## src/rtl/accl_tilt_filter.sv

```systemverilog
// Resamples the held accelerometer X/Y words on a fixed tick and runs a per-axis moving average.
// Hysteretic tilt flags {up, down, left, right} are derived from the averages.
module accl_tilt_filter #(
    parameter int SAMPLE_DIV = 40000,
    parameter int AVG_LOG2   = 3,
    parameter int TH_ON      = 64,
    parameter int TH_OFF     = 48
) (
    input  logic               iSPI_CLK,
    input  logic               iRSTN,
    input  logic [7:0]         iDATA_X_L,
    input  logic [7:0]         iDATA_X_H,
    input  logic [7:0]         iDATA_Y_L,
    input  logic [7:0]         iDATA_Y_H,
    input  logic               iENABLE,
    output logic signed [15:0] oX_AVG,
    output logic signed [15:0] oY_AVG,
    output logic               oVALID,
    output logic               oPRIMED,
    output logic [3:0]         oTILT
);

    localparam int DEPTH = 1 << AVG_LOG2;
    localparam int SW    = 16 + AVG_LOG2;
    localparam int CW    = $clog2(SAMPLE_DIV);

    localparam logic [CW-1:0]       CNT_LAST  = CW'(SAMPLE_DIV - 1);
    localparam logic [AVG_LOG2:0]   FILL_FULL = (AVG_LOG2 + 1)'(DEPTH);
    localparam logic signed [15:0]  ON_POS    = 16'(TH_ON);
    localparam logic signed [15:0]  OFF_POS   = 16'(TH_OFF);
    localparam logic signed [15:0]  ON_NEG    = 16'(-TH_ON);
    localparam logic signed [15:0]  OFF_NEG   = 16'(-TH_OFF);

    typedef enum logic [1:0] {IDLE, CAPTURE, UPDATE, OUTPUT} state_t;

    state_t                state;
    state_t                state_next;
    logic [CW-1:0]         tick_cnt;
    logic                  tick;
    logic signed [15:0]    cap_x;
    logic signed [15:0]    cap_y;
    logic signed [15:0]    win_x [DEPTH];
    logic signed [15:0]    win_y [DEPTH];
    logic [AVG_LOG2-1:0]   wptr;
    logic [AVG_LOG2:0]     fill;
    logic signed [SW-1:0]  sum_x;
    logic signed [SW-1:0]  sum_y;
    logic signed [SW-1:0]  shift_x;
    logic signed [SW-1:0]  shift_y;
    logic signed [15:0]    avg_x;
    logic signed [15:0]    avg_y;
    logic [3:0]            tilt_next;

    function automatic logic signed [SW-1:0] sext(input logic signed [15:0] v);
        return {{AVG_LOG2{v[15]}}, v};
    endfunction

    assign tick = iENABLE && (tick_cnt == CNT_LAST);

    always_ff @(posedge iSPI_CLK or negedge iRSTN) begin
        if (!iRSTN) begin
            tick_cnt <= '0;
        end else if (!iENABLE || tick) begin
            tick_cnt <= '0;
        end else begin
            tick_cnt <= tick_cnt + 1'b1;
        end
    end

    always_ff @(posedge iSPI_CLK or negedge iRSTN) begin
        if (!iRSTN) begin
            state <= IDLE;
        end else begin
            state <= state_next;
        end
    end

    always_comb begin
        state_next = state;
        case (state)
            IDLE:    if (tick) state_next = CAPTURE;
            CAPTURE: state_next = UPDATE;
            UPDATE:  state_next = OUTPUT;
            OUTPUT:  state_next = IDLE;
            default: state_next = IDLE;
        endcase
    end

    // Running sums drop the oldest entry and add the newest, so the average stays exact.
    always_ff @(posedge iSPI_CLK or negedge iRSTN) begin
        if (!iRSTN) begin
            cap_x <= '0;
            cap_y <= '0;
            for (int i = 0; i < DEPTH; i++) begin
                win_x[i] <= '0;
                win_y[i] <= '0;
            end
            wptr  <= '0;
            fill  <= '0;
            sum_x <= '0;
            sum_y <= '0;
        end else begin
            if (state == CAPTURE) begin
                cap_x <= {iDATA_X_H, iDATA_X_L};
                cap_y <= {iDATA_Y_H, iDATA_Y_L};
            end
            if (state == UPDATE) begin
                sum_x       <= sum_x - sext(win_x[wptr]) + sext(cap_x);
                sum_y       <= sum_y - sext(win_y[wptr]) + sext(cap_y);
                win_x[wptr] <= cap_x;
                win_y[wptr] <= cap_y;
                wptr        <= wptr + 1'b1;
                if (fill != FILL_FULL) begin
                    fill <= fill + 1'b1;
                end
            end
        end
    end

    assign shift_x = sum_x >>> AVG_LOG2;
    assign shift_y = sum_y >>> AVG_LOG2;
    assign avg_x   = shift_x[15:0];
    assign avg_y   = shift_y[15:0];

    // Values landing exactly on a threshold fall through both tests and hold the flag.
    always_comb begin
        tilt_next = oTILT;
        if (avg_x > ON_POS)       tilt_next[0] = 1'b1;
        else if (avg_x < OFF_POS) tilt_next[0] = 1'b0;
        if (avg_x < ON_NEG)       tilt_next[1] = 1'b1;
        else if (avg_x > OFF_NEG) tilt_next[1] = 1'b0;
        if (avg_y < ON_NEG)       tilt_next[2] = 1'b1;
        else if (avg_y > OFF_NEG) tilt_next[2] = 1'b0;
        if (avg_y > ON_POS)       tilt_next[3] = 1'b1;
        else if (avg_y < OFF_POS) tilt_next[3] = 1'b0;
    end

    always_ff @(posedge iSPI_CLK or negedge iRSTN) begin
        if (!iRSTN) begin
            oX_AVG  <= '0;
            oY_AVG  <= '0;
            oVALID  <= 1'b0;
            oPRIMED <= 1'b0;
            oTILT   <= '0;
        end else begin
            oVALID <= (state == OUTPUT);
            if (state == OUTPUT) begin
                oX_AVG  <= avg_x;
                oY_AVG  <= avg_y;
                oTILT   <= tilt_next;
                oPRIMED <= (fill == FILL_FULL);
            end
        end
    end

endmodule
```

## config.mk

```make
export PLATFORM = ihp-sg13g2
export DESIGN_NAME = accl_tilt_filter
export DESIGN_NICKNAME = d
export VERILOG_FILES = /design/src/rtl/accl_tilt_filter.sv
export SDC_FILE = /design/constraint.sdc
export NUM_CORES = 1
export LEC_CHECK = 0
export ABC_AREA = 1
export BUFFER_PORTS_ARGS = -buffer_cell sg13g2_buf_2
export CAP_MARGIN = 20
export CORE_MARGIN = 20
export CORE_UTILIZATION = 60
export DETAILED_ROUTE_END_ITERATION = 8
export PLACE_DENSITY = 0.8
export SKIP_LAST_GASP = 1
export SYNTH_ARGS = -nofsm -noshare
export SYNTH_HDL_FRONTEND = slang
export SYNTH_SLANG_ARGS = --single-unit
```

## constraint.sdc

```tcl
create_clock -name iSPI_CLK -period 3 [get_ports iSPI_CLK]
set_clock_uncertainty 0.15 [all_clocks]
set_input_delay 0.15 -clock iSPI_CLK [delete_from_list [all_inputs] [get_ports iSPI_CLK]]
set_output_delay 0.15 -clock iSPI_CLK [all_outputs]
set_load 0.1 [all_outputs]
```

## ihp-sg13g2_excerpts/config.mk

```make
# From ihp-sg13g2/config.mk (excerpt)
# A value set with ?= is a default, which the design's own settings replace.
export DONT_USE_CELLS += \
sg13g2_lgcp_1 \
sg13g2_sighold \
sg13g2_slgcp_1 \
sg13g2_dfrbp_2
export IO_PLACER_V ?= Metal2
export IO_PLACER_H ?= Metal3
export MIN_ROUTING_LAYER    ?= Metal2
export MAX_ROUTING_LAYER    ?= Metal5
```

## ihp-sg13g2_excerpts/tech.lef

```lef
# From ihp-sg13g2/lef/sg13g2_tech.lef (excerpt)
LAYER Metal1
  TYPE ROUTING ;
  DIRECTION HORIZONTAL ;
  PITCH 0.42 ;
  WIDTH 0.16 ;
END Metal1
LAYER Metal2
  TYPE ROUTING ;
  DIRECTION VERTICAL ;
  PITCH 0.48 ;
  WIDTH 0.20 ;
END Metal2
LAYER Metal3
  TYPE ROUTING ;
  DIRECTION HORIZONTAL ;
  PITCH 0.42 ;
  WIDTH 0.20 ;
END Metal3
LAYER Metal4
  TYPE ROUTING ;
  DIRECTION VERTICAL ;
  PITCH 0.48 ;
  WIDTH 0.20 ;
END Metal4
LAYER Metal5
  TYPE ROUTING ;
  DIRECTION HORIZONTAL ;
  PITCH 0.42 ;
  WIDTH 0.20 ;
END Metal5
# From ihp-sg13g2/lef/sg13g2_stdcell.lef (excerpt)
SITE CoreSite
  CLASS CORE ;
  SIZE 0.48 BY 3.78 ;
END CoreSite
```

## ihp-sg13g2_excerpts/setRC.tcl

```tcl
# From ihp-sg13g2/setRC.tcl (excerpt)
# kohm/um and pF/um, for estimates until the routed wires are extracted.
set_layer_rc -layer Metal2 -resistance 2.53519E-03 -capacitance 1.69121E-04
set_layer_rc -layer Metal3 -resistance 1.54329E-03 -capacitance 1.82832E-04
set_layer_rc -layer Metal4 -resistance 6.31424E-04 -capacitance 1.66454E-04
set_layer_rc -layer Metal5 -resistance 6.84051E-04 -capacitance 8.57431E-05
set_wire_rc -signal -resistance 2.07259E-03 -capacitance 1.73072E-04
set_wire_rc -clock -resistance 2.48603E-03 -capacitance 1.44812E-04
```

## ihp-sg13g2_excerpts/cells.lib

```liberty
/* Excerpt of the cell library that the flow read, with its values unchanged. Cells: for some kinds
   of gate, the type with the most total area after synthesis of run 1. It also covers part of the
   worst setup path after synthesis of run 1. Some of that path's arcs have their delay table, in
   full. Further tables are examples, with their first few index points only. Everything else is
   left out. */
/* ihp-sg13g2/lib/sg13g2_stdcell_typ_1p20V_25C.lib */
library (sg13g2_stdcell_typ_1p20V_25C) {
  delay_model : table_lookup;
  capacitive_load_unit (1,pf);
  leakage_power_unit : "1pW";
  time_unit : "1ns";
  voltage_unit : "1V";
  input_threshold_pct_fall : 50;
  input_threshold_pct_rise : 50;
  nom_temperature : 25;
  nom_voltage : 1.2;
  output_threshold_pct_fall : 50;
  output_threshold_pct_rise : 50;
  slew_lower_threshold_pct_fall : 20;
  slew_lower_threshold_pct_rise : 20;
  slew_upper_threshold_pct_fall : 80;
  slew_upper_threshold_pct_rise : 80;
  operating_conditions (sg13g2_stdcell_typ_1p20V_25C) {
    process : 1;
    temperature : 25;
    voltage : 1.2;
  }
  lu_table_template (TIMING_DELAY_7x7ds1) {
    variable_1 : input_net_transition;
    variable_2 : total_output_net_capacitance;
  }
  power_lut_template (passive_POWER_7x1ds1) {
    variable_1 : input_transition_time;
  }
  cell (sg13g2_a21oi_1) {
    area : 9.072;
    cell_leakage_power : 114.477;
    pin (Y) {
      direction : "output";
      function : "!((A1*A2)+B1)";
    }
    pin (A1) {
      direction : "input";
      capacitance : 0.00301392;
      rise_capacitance : 0.00298592;
      fall_capacitance : 0.00304192;
    }
    pin (A2) {
      direction : "input";
      capacitance : 0.00304949;
      rise_capacitance : 0.00309582;
      fall_capacitance : 0.00300316;
    }
    pin (B1) {
      direction : "input";
      capacitance : 0.00287829;
      rise_capacitance : 0.0029488;
      fall_capacitance : 0.00280779;
    }
  }
  cell (sg13g2_buf_8) {
    area : 23.5872;
    pin (X) {
      direction : "output";
      function : "A";
      timing () {
        related_pin : "A";
        timing_sense : positive_unate;
        timing_type : combinational;
        cell_fall (TIMING_DELAY_7x7ds1) {
          index_1 ("0.0186, 0.0966, 0.174, 0.3294, 0.6408, 1.263, 2.5074");
          index_2 ("0.001, 0.1872, 0.312, 0.5184, 0.864, 1.44, 2.4");
          values ( \
            "0.0630408, 0.128584, 0.164302, 0.222447, 0.319423, 0.480942, 0.749679", \
            "0.100198, 0.166951, 0.202729, 0.260967, 0.357986, 0.519298, 0.787991", \
            "0.124937, 0.193854, 0.229647, 0.287936, 0.384826, 0.546217, 0.814808", \
            "0.160674, 0.234479, 0.270332, 0.328381, 0.425315, 0.58644, 0.855168", \
            "0.209615, 0.292884, 0.329405, 0.386781, 0.483137, 0.643491, 0.912004", \
            "0.270826, 0.368124, 0.405768, 0.465241, 0.5607, 0.720198, 0.98756", \
            "0.347584, 0.465706, 0.509064, 0.569767, 0.666411, 0.82741, 1.09411" \
          );
        }
      }
    }
    pin (A) {
      direction : "input";
      capacitance : 0.00856578;
      rise_capacitance : 0.00870885;
      fall_capacitance : 0.00842272;
    }
  }
  cell (sg13g2_dfrbpq_1) {
    area : 48.9888;
    cell_leakage_power : 510.516;
    pin (Q) {
      direction : "output";
      function : "IQ";
    }
    pin (CLK) {
      direction : "input";
      capacitance : 0.00276968;
      rise_capacitance : 0.00296935;
      fall_capacitance : 0.00253673;
      internal_power () {
        rise_power (passive_POWER_7x1ds1) {
          index_1 ("0.0186, 0.0966, 0.174");
          values ( \
            "0.0110468, 0.0106605, 0.0106869" \
          );
        }
      }
    }
    pin (D) {
      direction : "input";
      capacitance : 0.00141962;
      rise_capacitance : 0.00140953;
      fall_capacitance : 0.00142972;
    }
    pin (RESET_B) {
      direction : "input";
      capacitance : 0.00508666;
      rise_capacitance : 0.00509659;
      fall_capacitance : 0.00507838;
    }
    ff (IQ,IQN) {
      clear : "RESET_B'";
      clocked_on : "CLK";
      next_state : "D";
    }
  }
  cell (sg13g2_inv_4) {
    area : 10.8864;
    pin (Y) {
      direction : "output";
      function : "!(A)";
      timing () {
        related_pin : "A";
        timing_sense : negative_unate;
        timing_type : combinational;
        cell_fall (TIMING_DELAY_7x7ds1) {
          index_1 ("0.0186, 0.0966, 0.174, 0.3294, 0.6408, 1.263, 2.5074");
          index_2 ("0.001, 0.0936, 0.156, 0.2592, 0.432, 0.72, 1.2");
          values ( \
            "0.0162646, 0.0721143, 0.106943, 0.164463, 0.260761, 0.421334, 0.688736", \
            "0.0319803, 0.117677, 0.155566, 0.214491, 0.310953, 0.471342, 0.73874", \
            "0.0399339, 0.151627, 0.196367, 0.260684, 0.359729, 0.520436, 0.787565", \
            "0.0498548, 0.202455, 0.260076, 0.338028, 0.4494, 0.616963, 0.884761", \
            "0.0632911, 0.277363, 0.355427, 0.458509, 0.59727, 0.791468, 1.07765", \
            "0.0809626, 0.381209, 0.492814, 0.63427, 0.822692, 1.06998, 1.41155", \
            "0.10351, 0.516585, 0.67809, 0.883321, 1.14304, 1.48649, 1.93155" \
          );
        }
      }
    }
    pin (A) {
      direction : "input";
      capacitance : 0.0112211;
      rise_capacitance : 0.0114223;
      fall_capacitance : 0.0110198;
    }
  }
  cell (sg13g2_nand2_1) {
    area : 7.2576;
    cell_leakage_power : 81.2456;
    pin (Y) {
      direction : "output";
      function : "!(A*B)";
    }
    pin (A) {
      direction : "input";
      capacitance : 0.00288593;
      rise_capacitance : 0.00292764;
      fall_capacitance : 0.00284422;
    }
    pin (B) {
      direction : "input";
      capacitance : 0.00297812;
      rise_capacitance : 0.00309603;
      fall_capacitance : 0.0028602;
    }
  }
  cell (sg13g2_nor2_1) {
    area : 7.2576;
    cell_leakage_power : 82.9235;
    pin (Y) {
      direction : "output";
      function : "!(A+B)";
    }
    pin (A) {
      direction : "input";
      capacitance : 0.00304068;
      rise_capacitance : 0.00301218;
      fall_capacitance : 0.00306918;
    }
    pin (B) {
      direction : "input";
      capacitance : 0.00291906;
      rise_capacitance : 0.00299277;
      fall_capacitance : 0.00284534;
    }
  }
  cell (sg13g2_o21ai_1) {
    area : 9.072;
    cell_leakage_power : 126.64;
    pin (Y) {
      direction : "output";
      function : "!((A1+A2)*B1)";
      timing () {
        related_pin : "A2";
        timing_sense : negative_unate;
        timing_type : combinational;
        cell_rise (TIMING_DELAY_7x7ds1) {
          index_1 ("0.0186, 0.0966, 0.174, 0.3294, 0.6408, 1.263, 2.5074");
          index_2 ("0.001, 0.0234, 0.039, 0.0648, 0.108, 0.18, 0.3");
          values ( \
            "0.0584838, 0.216364, 0.323736, 0.501108, 0.797254, 1.29094, 2.11355", \
            "0.0878974, 0.251992, 0.359716, 0.537206, 0.834034, 1.32767, 2.1505", \
            "0.108542, 0.286795, 0.394957, 0.572486, 0.869307, 1.3633, 2.186", \
            "0.138326, 0.351492, 0.466028, 0.646014, 0.942668, 1.43697, 2.25916", \
            "0.182284, 0.454787, 0.590403, 0.787454, 1.09313, 1.58775, 2.4096", \
            "0.246029, 0.602823, 0.773941, 1.01491, 1.36082, 1.8818, 2.7062", \
            "0.341258, 0.812032, 1.03885, 1.34698, 1.78162, 2.39048, 3.28783" \
          );
        }
      }
    }
    pin (A1) {
      direction : "input";
      capacitance : 0.00337155;
      rise_capacitance : 0.00346418;
      fall_capacitance : 0.00327892;
    }
    pin (A2) {
      direction : "input";
      capacitance : 0.0033406;
      rise_capacitance : 0.00352754;
      fall_capacitance : 0.00315366;
    }
    pin (B1) {
      direction : "input";
      capacitance : 0.00320963;
      rise_capacitance : 0.00329962;
      fall_capacitance : 0.00311964;
    }
  }
}
```

# ---- After elaboration in Yosys (flattened, before gate mapping)
# Index checks and enable logic that the tools add are counted.
dict set report totals {
  regBits 389
  input_bits 35
}
dict set report op_classes {
  add_sub_neg 7
  magnitude_cmp 10
  n_eq_ne 7
  mux 21
  bitwise_logic 1
  n_reduce_logical 14
}
# cell count
set ops {}
lappend ops {{128-bit bitwise mux} 2}
lappend ops {{16-bit binary-select mux with 3-bit select} 2}
lappend ops {{16-bit 2-to-1 mux} 6}
lappend ops {{16-bit by 7-bit < comparator with 1-bit output (second input constant)} 4}
lappend ops {{16-bit demux with 3-bit select} 1}
lappend ops {{19-bit by 16-bit adder with 19-bit output} 2}
lappend ops {{19-bit by 16-bit subtractor with 19-bit output} 2}
lappend ops {{16-bit by 7-bit greater-than comparator with 1-bit output (second input constant)} 2}
lappend ops {{16-bit by 8-bit greater-than comparator with 1-bit output (second input constant)} 2}
lappend ops {{16-bit by 1-bit adder with 16-bit output (second input constant)} 1}
lappend ops {{16-bit == test (second input constant)} 1}
lappend ops {{2-bit AND reduction} 5}
lappend ops {{1-bit 2-to-1 mux} 8}
lappend ops {{2-bit case mux with 4 select lines} 1}
lappend ops {{2-bit nonzero test} 4}
lappend ops {{4-bit by 1-bit adder with 4-bit output (second input constant)} 1}
lappend ops {{2-bit == test (second input constant)} 2}
lappend ops {{4-bit == test (second input constant)} 1}
lappend ops {{4-bit >= comparator (second input constant)} 1}
lappend ops {{4-bit by 1-bit < comparator with 1-bit output (second input constant)} 1}
lappend ops {{4-bit != test (second input constant)} 1}
lappend ops {{3-bit NOT with 4-bit output} 1}
lappend ops {{3-bit by 1-bit adder with 3-bit output (second input constant)} 1}
lappend ops {{2-bit by 1-bit == test with 1-bit output (second input constant)} 1}
lappend ops {{other kinds (6)} 7}

# ---- Depth between registers and ports, before layout
# Gate-level depths: netlist of run 1.
dict set report logic_depth {
  word_depth 6
  mapped_depth 34
  mapped_depth_nobuf 33
}

# ---- Worst setup path after synthesis of run 1
# Ideal clock, no wire load.
dict set report synth_path {
  path_kind {register -> register}
  startpoint {register wptr[0]}
  endpoint {register sum_y[17]}
  t_arrival_ns 2.194
  required_time_ns 2.733
  setup_slack_ns 0.538
  path_stages_with_launch 30
  n_path_buf 3
  synth_period_minus_slack_ns 2.462
  cell_sequence {dfrbpq_1 > buf_16 > inv_4 > buf_8 > buf_8 > o21ai_1 > a21oi_1 > nor2_1 > nand3_1 > xnor2_1 > xnor2_1 > xor2_1 > nand2_2 > nand3_1 > nand3_1 > nand2_2 > nand3_1 > nand2_2 > nand3_1 > nand2_2 > nand2_2 > nand2_2 > nand3_1 > nand2_2 > nand2_2 > nand2_2 > nand2_2 > nand2_2 > nand3_1 > nand2_2}
}
dict set report synth_via {
  elab_chain_cells 6
}
# element line_no
set synth_lines {}
lappend synth_lines {{start, declared} 44} ;# logic [AVG_LOG2-1:0] wptr;
lappend synth_lines {{start signal, assigned} 112} ;# wptr <= wptr + 1'b1;
lappend synth_lines {{3-bit NOT with 4-bit output (implied by the code)} 109} ;# sum_y <= sum_y - sext(win_y[wptr]) + sext(cap_y);
lappend synth_lines {{16-bit binary-select mux with 3-bit select} 109}
lappend synth_lines {{16-bit 2-to-1 mux (implied by the code) (2 in series)} 109}
lappend synth_lines {{19-bit by 16-bit subtractor with 19-bit output} 109}
lappend synth_lines {{19-bit by 16-bit adder with 19-bit output} 109}
lappend synth_lines {{end signal, assigned} 109}
lappend synth_lines {{end, declared} 47} ;# logic signed [SW-1:0] sum_y;
# No other way between the ends. The select of a mux whose other input is x is not followed.
# A chain may end at the register's enable or synchronous reset.

# ---- Worst setup path after layout of run 1
dict set report layout_path {
  startpoint {register wptr[2]}
  endpoint {register sum_y[17]}
}
# Same word-level chain as after synthesis.

# ---- Cells and area after synthesis of run 1, for the excerpt's cell types
# cell count total_area_um2
set synth_cell_usage {}
lappend synth_cell_usage {dfrbpq_1 389 19056.6}
lappend synth_cell_usage {nand2_1 407 2953.8}
lappend synth_cell_usage {o21ai_1 312 2830.5}
lappend synth_cell_usage {nor2_1 189 1371.7}
lappend synth_cell_usage {a21oi_1 150 1360.8}
lappend synth_cell_usage {buf_8 9 212.3}
lappend synth_cell_usage {inv_4 2 21.8}
lappend synth_cell_usage {{types not in the excerpt (30)} 756 7314.4}
lappend synth_cell_usage {{all cells} 2214 35121.9}

# ---- Cell delays on the worst setup path before layout of run 1
# Ideal clock, no wire load.
dict set report synth_launch {
  path_kind {register -> register}
  launch_clock_arrival_ns 0.0000
}
# cell pins edge_in_out input_slew_ns fanout load_cap_pF arc_delay_ns out_arrival_ns
set synth_path_arcs {}
lappend synth_path_arcs {dfrbpq_1 CLK->Q rise->rise 0.0000 1 0.0173 0.1948 0.1948}
lappend synth_path_arcs {buf_16 A->X rise->rise 0.0798 6 0.0326 0.0919 0.2867}
lappend synth_path_arcs {inv_4 A->Y rise->fall 0.0249 4 0.0196 0.0292 0.3159}
lappend synth_path_arcs {buf_8 A->X fall->fall 0.0222 10 0.0358 0.0770 0.3929}
lappend synth_path_arcs {buf_8 A->X fall->fall 0.0290 10 0.0312 0.0786 0.4716}
lappend synth_path_arcs {o21ai_1 A2->Y fall->rise 0.0275 1 0.0030 0.0756 0.5472}
lappend synth_path_arcs {a21oi_1 B1->Y rise->fall 0.0673 1 0.0031 0.0421 0.5893}
lappend synth_path_arcs {nor2_1 A->Y fall->rise 0.0408 1 0.0029 0.0601 0.6494}
lappend synth_path_arcs {nand3_1 A->Y rise->fall 0.0469 2 0.0073 0.0926 0.7419}
lappend synth_path_arcs {xnor2_1 B->Y fall->rise 0.0880 2 0.0086 0.1200 0.8619}
lappend synth_path_arcs {xnor2_1 B->Y rise->rise 0.1091 2 0.0081 0.1256 0.9876}
lappend synth_path_arcs {xor2_1 B->X rise->rise 0.1085 2 0.0090 0.1559 1.1434}
lappend synth_path_arcs {{[6 not listed]} - - - - - - -}
lappend synth_path_arcs {nand3_1 A->Y rise->fall 0.0374 1 0.0055 0.0780 1.6684}
lappend synth_path_arcs {nand2_2 A->Y fall->rise 0.0733 2 0.0109 0.0514 1.7198}
lappend synth_path_arcs {nand2_2 A->Y rise->fall 0.0435 1 0.0055 0.0450 1.7648}
lappend synth_path_arcs {nand2_2 A->Y fall->rise 0.0350 2 0.0080 0.0353 1.8000}
lappend synth_path_arcs {nand3_1 A->Y rise->fall 0.0372 1 0.0055 0.0779 1.8780}
lappend synth_path_arcs {nand2_2 A->Y fall->rise 0.0793 2 0.0087 0.0491 1.9270}
lappend synth_path_arcs {nand2_2 A->Y rise->fall 0.0394 2 0.0084 0.0504 1.9775}
lappend synth_path_arcs {nand2_2 A->Y fall->rise 0.0478 2 0.0086 0.0399 2.0174}
lappend synth_path_arcs {nand2_2 A->Y rise->fall 0.0350 1 0.0055 0.0425 2.0598}
lappend synth_path_arcs {nand2_2 A->Y fall->rise 0.0340 1 0.0029 0.0271 2.0869}
lappend synth_path_arcs {nand3_1 A->Y rise->fall 0.0239 1 0.0055 0.0732 2.1601}
lappend synth_path_arcs {nand2_2 A->Y fall->rise 0.0728 1 0.0014 0.0341 2.1942}
dict set report synth_path_end {
  t_arrival_ns 2.1942
  required_time_ns 2.7326
  setup_slack_ns 0.5385
}

==> impl_metrics.yaml, run 1 <==
sta:
  worst_hold_slack_ns: 0.115
  hold_violations: 0
  final_max_slew_viol_count: 0
  slew_headroom_pct: 84.1
  min_period_over_period_pct: 96.6
  tightest_slew_ns: 0.399
  setup_tns_ns: 0
  min_period_ns: 2.90
  drv_fanout: 0
  rsz0062_at_grt: "yes"
  setup_violations: 0
  max_freq_mhz: 345
synthesis:
  synth_top_area_share_pct: 54.3
  yosysWarnings: 1
  ys_ff_latch: 389
  syn_nets: 2249
  synthTopCellsByArea: "dfrbpq_1, nand2_1, o21ai_1"
  yosys_most_used_dff: "dfrbpq_1"
  yosysMostFrequentCell: "nand2_1"
  synth_common_cells: "nand2_1, dfrbpq_1, o21ai_1"
  yosys.area.top_type: "dfrbpq_1"
  synth_seq_area_share_pct: 54.3
  syn_area_per_cell_um2: 15.9
  syn_inst: 2214
  synthDistinctLibCells: 37
  netlist_area_um2: 35100
placement:
  dpl_cell_area_um2: 36200
  numPlacedInstances: 2397
  place_congestion: 0.511
  hpwl_mm: 52.3
  port_buffers: 72
clocking:
  clk_latency_ns: 0.34
  clockBufferDepth: 3
  cts_tree: "built"
  cts_inserted_buffers: 58
  htree_levels: 3
  cts_root_buffer: "buf_8"
  path_clk_slew_ns: 0.03
  cts.sinks: 389
routing:
  metal4_length_mm: 4.35
  vias_per_cell: 6.70
  wl_metal2_mm: 37.6
  metal3_length_mm: 29.4
  first_pass_iters: 5
  num_vias: 17000
  drc: 0
  ant_nets: 0
  routed_wl_mm: 71.4
  drtIter0Drc: 1073
  wl_per_cell_um: 28.1
finish:
  final_cell_area_um2: 40100
  drive_gt1_share_pct: 10.7
  final_nets: 2567
  fin_cells: 2538
  syn_to_final_growth_pct: 14.1
  antenna_cells: 0
global_route:
  track_usage_pct: 11.3
  grt_pass1_wl_mm: 110
  antenna_found_initial: 0
  grt_max_degree: 9
  grt_util_metal2_pct: 29.4
  metal3_usage_pct: 16.6
  gr-usage-metal4_pct: 0.486
  grt-ovfl-total: 0
  first_global_vias: 16100
  top_usage_layer: "Metal2"
floorplan:
  ios: 73
  die_w_um: 282
  start_util_pct: 61.1
  core_um2: 57500
  rows: 63
  die_h_um: 282
  tap_cells: 0
  die_area_um2: 79500
critical_path:
  crit_path_frequent_cell: "nand2_2"
  critPathRequiredTime_ns: 3.06
  cp_max_fo: 6
  reg2reg_slack_ns: 0.10
  cp-end-kind: "flop"
  critPathKind: "reg -> reg"
  crit_arrival_ns: 2.96
  critPathMaxStageDelay_ns: 0.25
  cp_slowest_cell: "dfrbpq_2"
  critPathLaunchType: "flop"
outcome:
  outcome: "finished, final reports clean"
run:
  max_cap_violations: 0
min_path:
  hp-class: "in -> async"
-- state kept, by name, indices dropped and copies added (netlist names) --
register / flops
cap_x: 16
sum_y: 19
cap_y: 16
oX_AVG: 16
tick_cnt: 16
oTILT: 4
wptr: 3
state: 2
win_x: 128
sum_x: 19
fill: 4
win_y: 128
oVALID: 1
oY_AVG: 16
oPRIMED: 1
-- layout by cell type (no fill, tap or decap), types with 14 or more instances in the layout --
cell | netlist | routed
inv_1 | 138 | 138
nand3_1 | 55 | 55
o21ai_1 | 312 | 312
dfrbpq_1 | 389 | 386
mux2_1 | 14 | 14
a22oi_1 | 81 | 81
nor2_1 | 189 | 186
buf_1 | 121 | 266
a21oi_1 | 150 | 148
nor2_2 | 11 | 14
nand2b_1 | 61 | 61
buf_2 | 15 | 101
nor3_1 | 24 | 24
nand4_1 | 20 | 20
buf_16 | 5 | 57
buf_8 | 9 | 16
xor2_1 | 14 | 14
nor2b_1 | 35 | 35
nand2_1 | 407 | 404
nand2_2 | 56 | 59
dlygate4sd3_1 | 0 | 33
xnor2_1 | 60 | 60
-- timing repair --
action	CTS	global route
hold endpoints to repair	35	0
hold buffers	33	0
gates resized for setup	4	32
pin swaps	1	27
setup buffers	1	42
gates cloned	0	0
endpoints found under the setup margin	7	9
-- critical path: cells and delay by family, from the launching register on --
kind,cells,cell delay (ns)
AOI/OAI and AO/OA,2,0.12
xor gates and xnor gates,3,0.51
DFF,1,0.25
buffers and inverters,2,0.19
and+or+nand+nor,21,1.57
-- routing by layer --
metal	share of wire [%]	vias up
Metal1	-	8257
Metal2	53	8066
Metal3	41	678
Metal4	6.1	10
Metal5	0.066	-
-- area by class of cell --
| cell class | instances | area, um^2 |
|---|---|---|
| Sequential cell | 389 | 19100 |
| Fill cell | 2536 | 17400 |
| Multi-Input combinational cell | 1523 | 13700 |
| Timing Repair Buffer | 415 | 3690 |
| Clock buffer | 66 | 2780 |
| Inverter | 145 | 831 |
-- logic make-up after synthesis --
logic type,after synthesis,synth area share [%]
buffers and inverters,302,6.79
XOR/XNOR,74,3.06
flip-flops,389,54.3
AO/OA/AOI/OAI,552,14.8
AND/OR/NAND/NOR,883,20.4
multiplexers,14,0.723
-- worst paths after layout --
path | endpoint | start | depth (start not counted)
setup reg to reg | sum_y[17] | wptr[2] | 28
setup / recovery | sum_y[17] | wptr[2] | 28
hold / removal | win_y[124] | iRSTN | 2
hold reg to reg | tick_cnt[0] | tick_cnt[0] | 1
max in group asynchronous | win_y[51] | iRSTN | 5
min in group iSPI_CLK | tick_cnt[0] | tick_cnt[0] | 1
-- through the flow --
stage | setup WS (ns) | util (%)
final | 0.103 | 69.7
after CTS | 0.0394 | 68.8
after floorplan | 0.538 | -
after global placement | 0.0502 | 63.0
after detailed placement | -0.118 | 63.0
after global routing | -0.123 | 69.7
Power of run 1 is left out: the tool's default activity adds up to more than one toggle a clock period on the data nets, which glitch-free logic cannot reach.
==> inputs of run 2 (changes only) <==
--- a/config.mk
+++ b/config.mk
@@ -8,6 +8,7 @@
 export ABC_AREA = 1
 export BUFFER_PORTS_ARGS = -buffer_cell sg13g2_buf_2
 export CAP_MARGIN = 20
+export CORE_ASPECT_RATIO = 0.9
 export CORE_MARGIN = 20
 export CORE_UTILIZATION = 60
 export DETAILED_ROUTE_END_ITERATION = 8
==> run 2 against run 1 <==
Count of clock-buffer cells in the layout did not move. Largest cell class unchanged. Wire length fell by 0.66%. Global-route usage rose by 0.053 points. Register-to-register slack got worse by 0.05 ns. First-iteration DRC count fell by 15%. Setup slack got worse by 0.054 ns. Via count fell by 1.7%. Hold slack got worse by 0.042 ns. Sequential share of layout area fell by 0.18 points.
==> impl_metrics.yaml, run 2 (synthesized netlist as in run 1, its figures left out) <==
run:
  max_cap_violations: 0
finish:
  multi_input_area_um2: 13700
  drive_gt1_share_pct: 10.5
  largest_registers: "win_x: 128 flops, win_y: 128 flops"
  final_common_cell: "nand2_1"
  final_nets: 2587
  seq_area_um2: 19100
  antenna_cells: 0
  final_util_pct: 69.6
  fill_cells: 2514
  fin_cells: 2558
  layout_common_cells: "nand2_1, dfrbpq_1, o21ai_1"
  syn_to_final_growth_pct: 14.5
critical_path:
  critPathBufInv: 13
  worstRegToRegCells: 27
  crit_arrival_ns: 3.02
  reg2reg_slack_ns: 0.05
  critPathRequiredTime_ns: 3.07
  cp-end-kind: "flop"
  cp_slowest_cell: "dfrbpq_2"
  critPathKind: "reg -> reg"
  cp_max_fo: 7
  crit_path_frequent_cell: "buf_1"
  reg2reg_to: "sum_y[6]"
  timing.rr.start: "wptr[2]"
  critPathMaxStageDelay_ns: 0.26
  cp_top_family: "buffers and inverters"
  critPathLaunchType: "flop"
sta:
  drv_fanout: 0
  setup_violations: 0
  slew_headroom_pct: 81.8
  final_max_slew_viol_count: 0
  rsz0062_at_grt: "yes"
  min_period_ns: 2.95
  tightest_slew_ns: 0.455
  setup_tns_ns: 0
  min_period_over_period_pct: 98.4
  max_freq_mhz: 339
  hold_violations: 0
placement:
  port_buffers: 72
  place_congestion: 0.496
  numPlacedInstances: 2395
  hpwl_mm: 51.7
clocking:
  cts_inserted_buffers: 58
  clockBufferDepth: 3
  cts.sinks: 389
  htree_levels: 3
  cts_root_buffer: "buf_8"
  clk_latency_ns: 0.35
  cts_tree: "built"
  path_clk_slew_ns: 0.03
floorplan:
  tap_cells: 0
  die_w_um: 295
  ios: 73
  die_h_um: 270
  start_util_pct: 60.8
  rows: 60
  die_area_um2: 79500
  core_um2: 57800
global_route:
  grt_max_degree: 9
  top_usage_layer: "Metal2"
  first_global_vias: 16200
  grt_pass1_wl_mm: 109
  gr-usage-metal4_pct: 0.556
  grt-ovfl-total: 0
  antenna_found_initial: 0
  track_usage_pct: 11.3
  grt_util_metal2_pct: 28.0
  metal3_usage_pct: 17.7
routing:
  vias_per_cell: 6.54
  drtIter0Drc: 913
  metal3_length_mm: 30.1
  num_vias: 16700
  ant_nets: 0
  first_pass_iters: 5
  drc: 0
  metal4_length_mm: 4.17
  wl_metal2_mm: 36.6
  wl_per_cell_um: 27.7
  routed_wl_mm: 70.9
min_path:
  hp-class: "in -> async"
outcome:
  outcome: "finished, final reports clean"
==> run 2: changes by cell type in the layout (fill, tap and decap cells not counted), moves of 2 or more <==
cell,change
buf_1,+23
buf_2,-5
a21oi_1,+2
a21oi_2,-2
buf_4,+2
==> run 2: worst max-delay path by stage <==
stage,start,end,cells past startpoint,slack (ns)
floorplan,wptr[0],sum_y[17],29,0.54
global placement,wptr[2],sum_y[17],26,0.12
detailed placement,wptr[2],sum_y[17],25,-0.01
CTS,wptr[2],sum_y[17],26,0.05
global route,wptr[1],sum_y[6],31,-0.15
finish,wptr[2],sum_y[6],27,0.05
==> run 2: routing by layer <==
layer / part of all wire [%] / vias to the layer above
Metal1: - / 8298
Metal2: 52 / 7837
Metal3: 42 / 585
Metal4: 5.9 / 0
Metal5: 0 / -
==> run 2: cell type report <==
class	instances	share of cell area [%]
inverter	145	2.09
multi-input combinational	1523	34.1
timing repair buffer	435	9.54
clock buffer	66	6.90
sequential	389	47.4
==> run 2: metrics by stage <==
| step | hold slack (ns) | worst slack, ns | instance area, um^2 |
|---|---|---|---|
| final | 0.0726 | 0.0489 | 40200 |
| after CTS | 0.0679 | 0.0494 | 39500 |
| after global routing | 0.0622 | -0.153 | 40200 |
| after floorplan | 0.0956 | 0.538 | 35100 |
| after global placement | 0.104 | 0.117 | 36200 |
| after detailed placement | 0.115 | -0.0142 | 36200 |
==> run 2: repair_timing <==
item                                    in CTS  in global routing
hold endpoints to repair                    35                  0
resized for setup                            1                 35
endpoints found under the setup margin       3                  8
setup buffers                                0                 64
hold buffers                                33                  0
pin swaps                                    0                 29
Power of run 2 is left out for the same reason.
==> inputs of run 3 (changes only) <==
--- a/config.mk
+++ b/config.mk
@@ -12,6 +12,7 @@
 export CORE_MARGIN = 20
 export CORE_UTILIZATION = 60
 export DETAILED_ROUTE_END_ITERATION = 8
+export GPL_ROUTABILITY_DRIVEN = 0
 export PLACE_DENSITY = 0.8
 export SKIP_LAST_GASP = 1
 export SYNTH_ARGS = -nofsm -noshare
==> constraint.sdc (replaced) <==
create_clock -name iSPI_CLK -period 3.5 [get_ports iSPI_CLK]
set_clock_uncertainty 0.15 [all_clocks]
set_input_delay 0.175 -clock iSPI_CLK [delete_from_list [all_inputs] [get_ports iSPI_CLK]]
set_output_delay 0.175 -clock iSPI_CLK [all_outputs]
set_load 0.1 [all_outputs]
==> run 3 against run 2 <==
Sequential share of layout area is 1.1 points higher. Final area fell by 2.2%. Non-clock buffer count shrank 85. Via count is 0.80% lower. Final cell count decreased by 3.3%. Hold slack gained 0.060 ns. Register-to-register slack improved by 0.22 ns. Fmax decreased by 8.7%. Count of clock-buffer cells in the layout did not move. Die area stayed put. Wire length shrank 0.93%. Setup slack better by 0.22 ns. Critical path type unchanged.
==> impl_metrics.yaml, run 3 (synthesized netlist as in run 1, its figures left out) <==
finish:
  drive_gt1_share_pct: 9.02
  layout_common_cells: "nand2_1, dfrbpq_1, o21ai_1"
  syn_to_final_growth_pct: 12.0
  antenna_cells: 0
  final_nets: 2502
  seq_area_um2: 19100
  fill_cells: 2590
  largest_registers: "win_x: 128 flops, win_y: 128 flops"
  multi_input_area_um2: 13700
  final_common_cell: "nand2_1"
  final_util_pct: 68.1
  final_cell_area_um2: 39300
critical_path:
  crit_arrival_ns: 3.30
  crit_path_frequent_cell: "nand2_2"
  timing.rr.start: "wptr[0]"
  reg2reg_to: "sum_x[17]"
  reg2reg_slack_ns: 0.27
  critPathBufInv: 3
  critPathMaxStageDelay_ns: 0.26
  cp_slowest_cell: "o21ai_1"
  cp-end-kind: "flop"
  critPathRequiredTime_ns: 3.56
  worstRegToRegCells: 34
  cp_max_fo: 8
  critPathLaunchType: "flop"
  critPathKind: "reg -> reg"
  cp_top_family: "simple AND/OR/NAND/NOR gates"
global_route:
  antenna_found_initial: 0
  first_global_vias: 16200
  grt-ovfl-total: 0
  track_usage_pct: 11.4
  grt_max_degree: 9
  grt_pass1_wl_mm: 110
placement:
  port_buffers: 72
  hpwl_mm: 52.2
  dpl_cell_area_um2: 36000
sta:
  rsz0062_at_grt: "no"
  worst_hold_slack_ns: 0.133
  min_period_ns: 3.23
  slew_headroom_pct: 80.2
  tightest_slew_ns: 0.497
  final_max_slew_viol_count: 0
  max_freq_mhz: 309
  hold_violations: 0
  setup_tns_ns: 0
  setup_violations: 0
  drv_fanout: 0
  min_period_over_period_pct: 92.4
floorplan:
  die_h_um: 270
  rows: 60
  core_um2: 57800
  ios: 73
  die_area_um2: 79500
  start_util_pct: 60.8
  tap_cells: 0
  die_w_um: 295
clocking:
  cts.sinks: 389
  path_clk_slew_ns: 0.03
  htree_levels: 3
  cts_root_buffer: "buf_8"
  cts_setup_buffers: 0
  clockBufferDepth: 3
  cts_tree: "built"
  clk_latency_ns: 0.34
  cts_inserted_buffers: 58
routing:
  metal4_length_mm: 4.04
  metal3_length_mm: 29.0
  wl_per_cell_um: 28.4
  ant_nets: 0
  vias_per_cell: 6.71
  first_pass_iters: 5
  drtIter0Drc: 1076
  num_vias: 16600
  drc: 0
  wl_metal2_mm: 37.1
  routed_wl_mm: 70.2
run:
  max_cap_violations: 0
min_path:
  holdPathStages: 1
  hp-class: "reg -> reg"
  min_from: "fill[3]"
  hold-path-endpoint: "fill[3]"
outcome:
  outcome: "finished, final reports clean"
[run 3: cell count changes in the layout (fill, tap and decap cells not counted), sizes merged]
cell and change:
dlygate4sd3 +1, buf -86
[run 3: how the worst max path moves through the flow]
stage,start,endpoint,slack [ns],cells after the start
global placement,wptr[2],sum_x[18],0.52,33
finish,wptr[0],sum_x[17],0.27,34
floorplan,wptr[0],sum_y[17],1.04,29
CTS,wptr[2],sum_x[17],0.30,33
global route,wptr[0],sum_x[18],0.0007,34
detailed placement,wptr[2],sum_x[17],0.37,33
[run 3: metal layers]
layer	share of wire [%]	vias to the layer above	track usage [%]
Metal5	0.18	-	0
Metal4	5.7	10	0.332
Metal3	41	599	17.1
Metal2	53	7852	29.2
Metal1	-	8126	-
[run 3: worst register-to-register path, delay by kind of cell, from the launching register on]
kind            cells  stage delay (ns)
flops               1             0.23
compound gates      2             0.32
simple gates       29             1.94
buf+inv             3             0.45
[run 3: repair_timing]
action,CTS,global route
endpoints found under the setup margin,0,2
resized for setup,0,1
endpoints found under the hold margin,36,0
hold buffers,34,0
[run 3: per-stage QoR]
step                      setup WS (ns)  cells
after global placement            0.517   2373
after floorplan                    1.04   2214
after detailed placement          0.366   2373
after CTS                         0.299   2473
final                             0.266   2473
after global routing           0.000735   2473
[run 3: cell type report]
| cell class | instances | area share [%] |
|---|---|---|
| timing repair buffer | 350 | 7.61 |
| inverter | 145 | 2.11 |
| clock buffer | 66 | 7.06 |
| multi-input combinational | 1523 | 34.8 |
| sequential | 389 | 48.4 |
Power of run 3 is left out for the same reason.
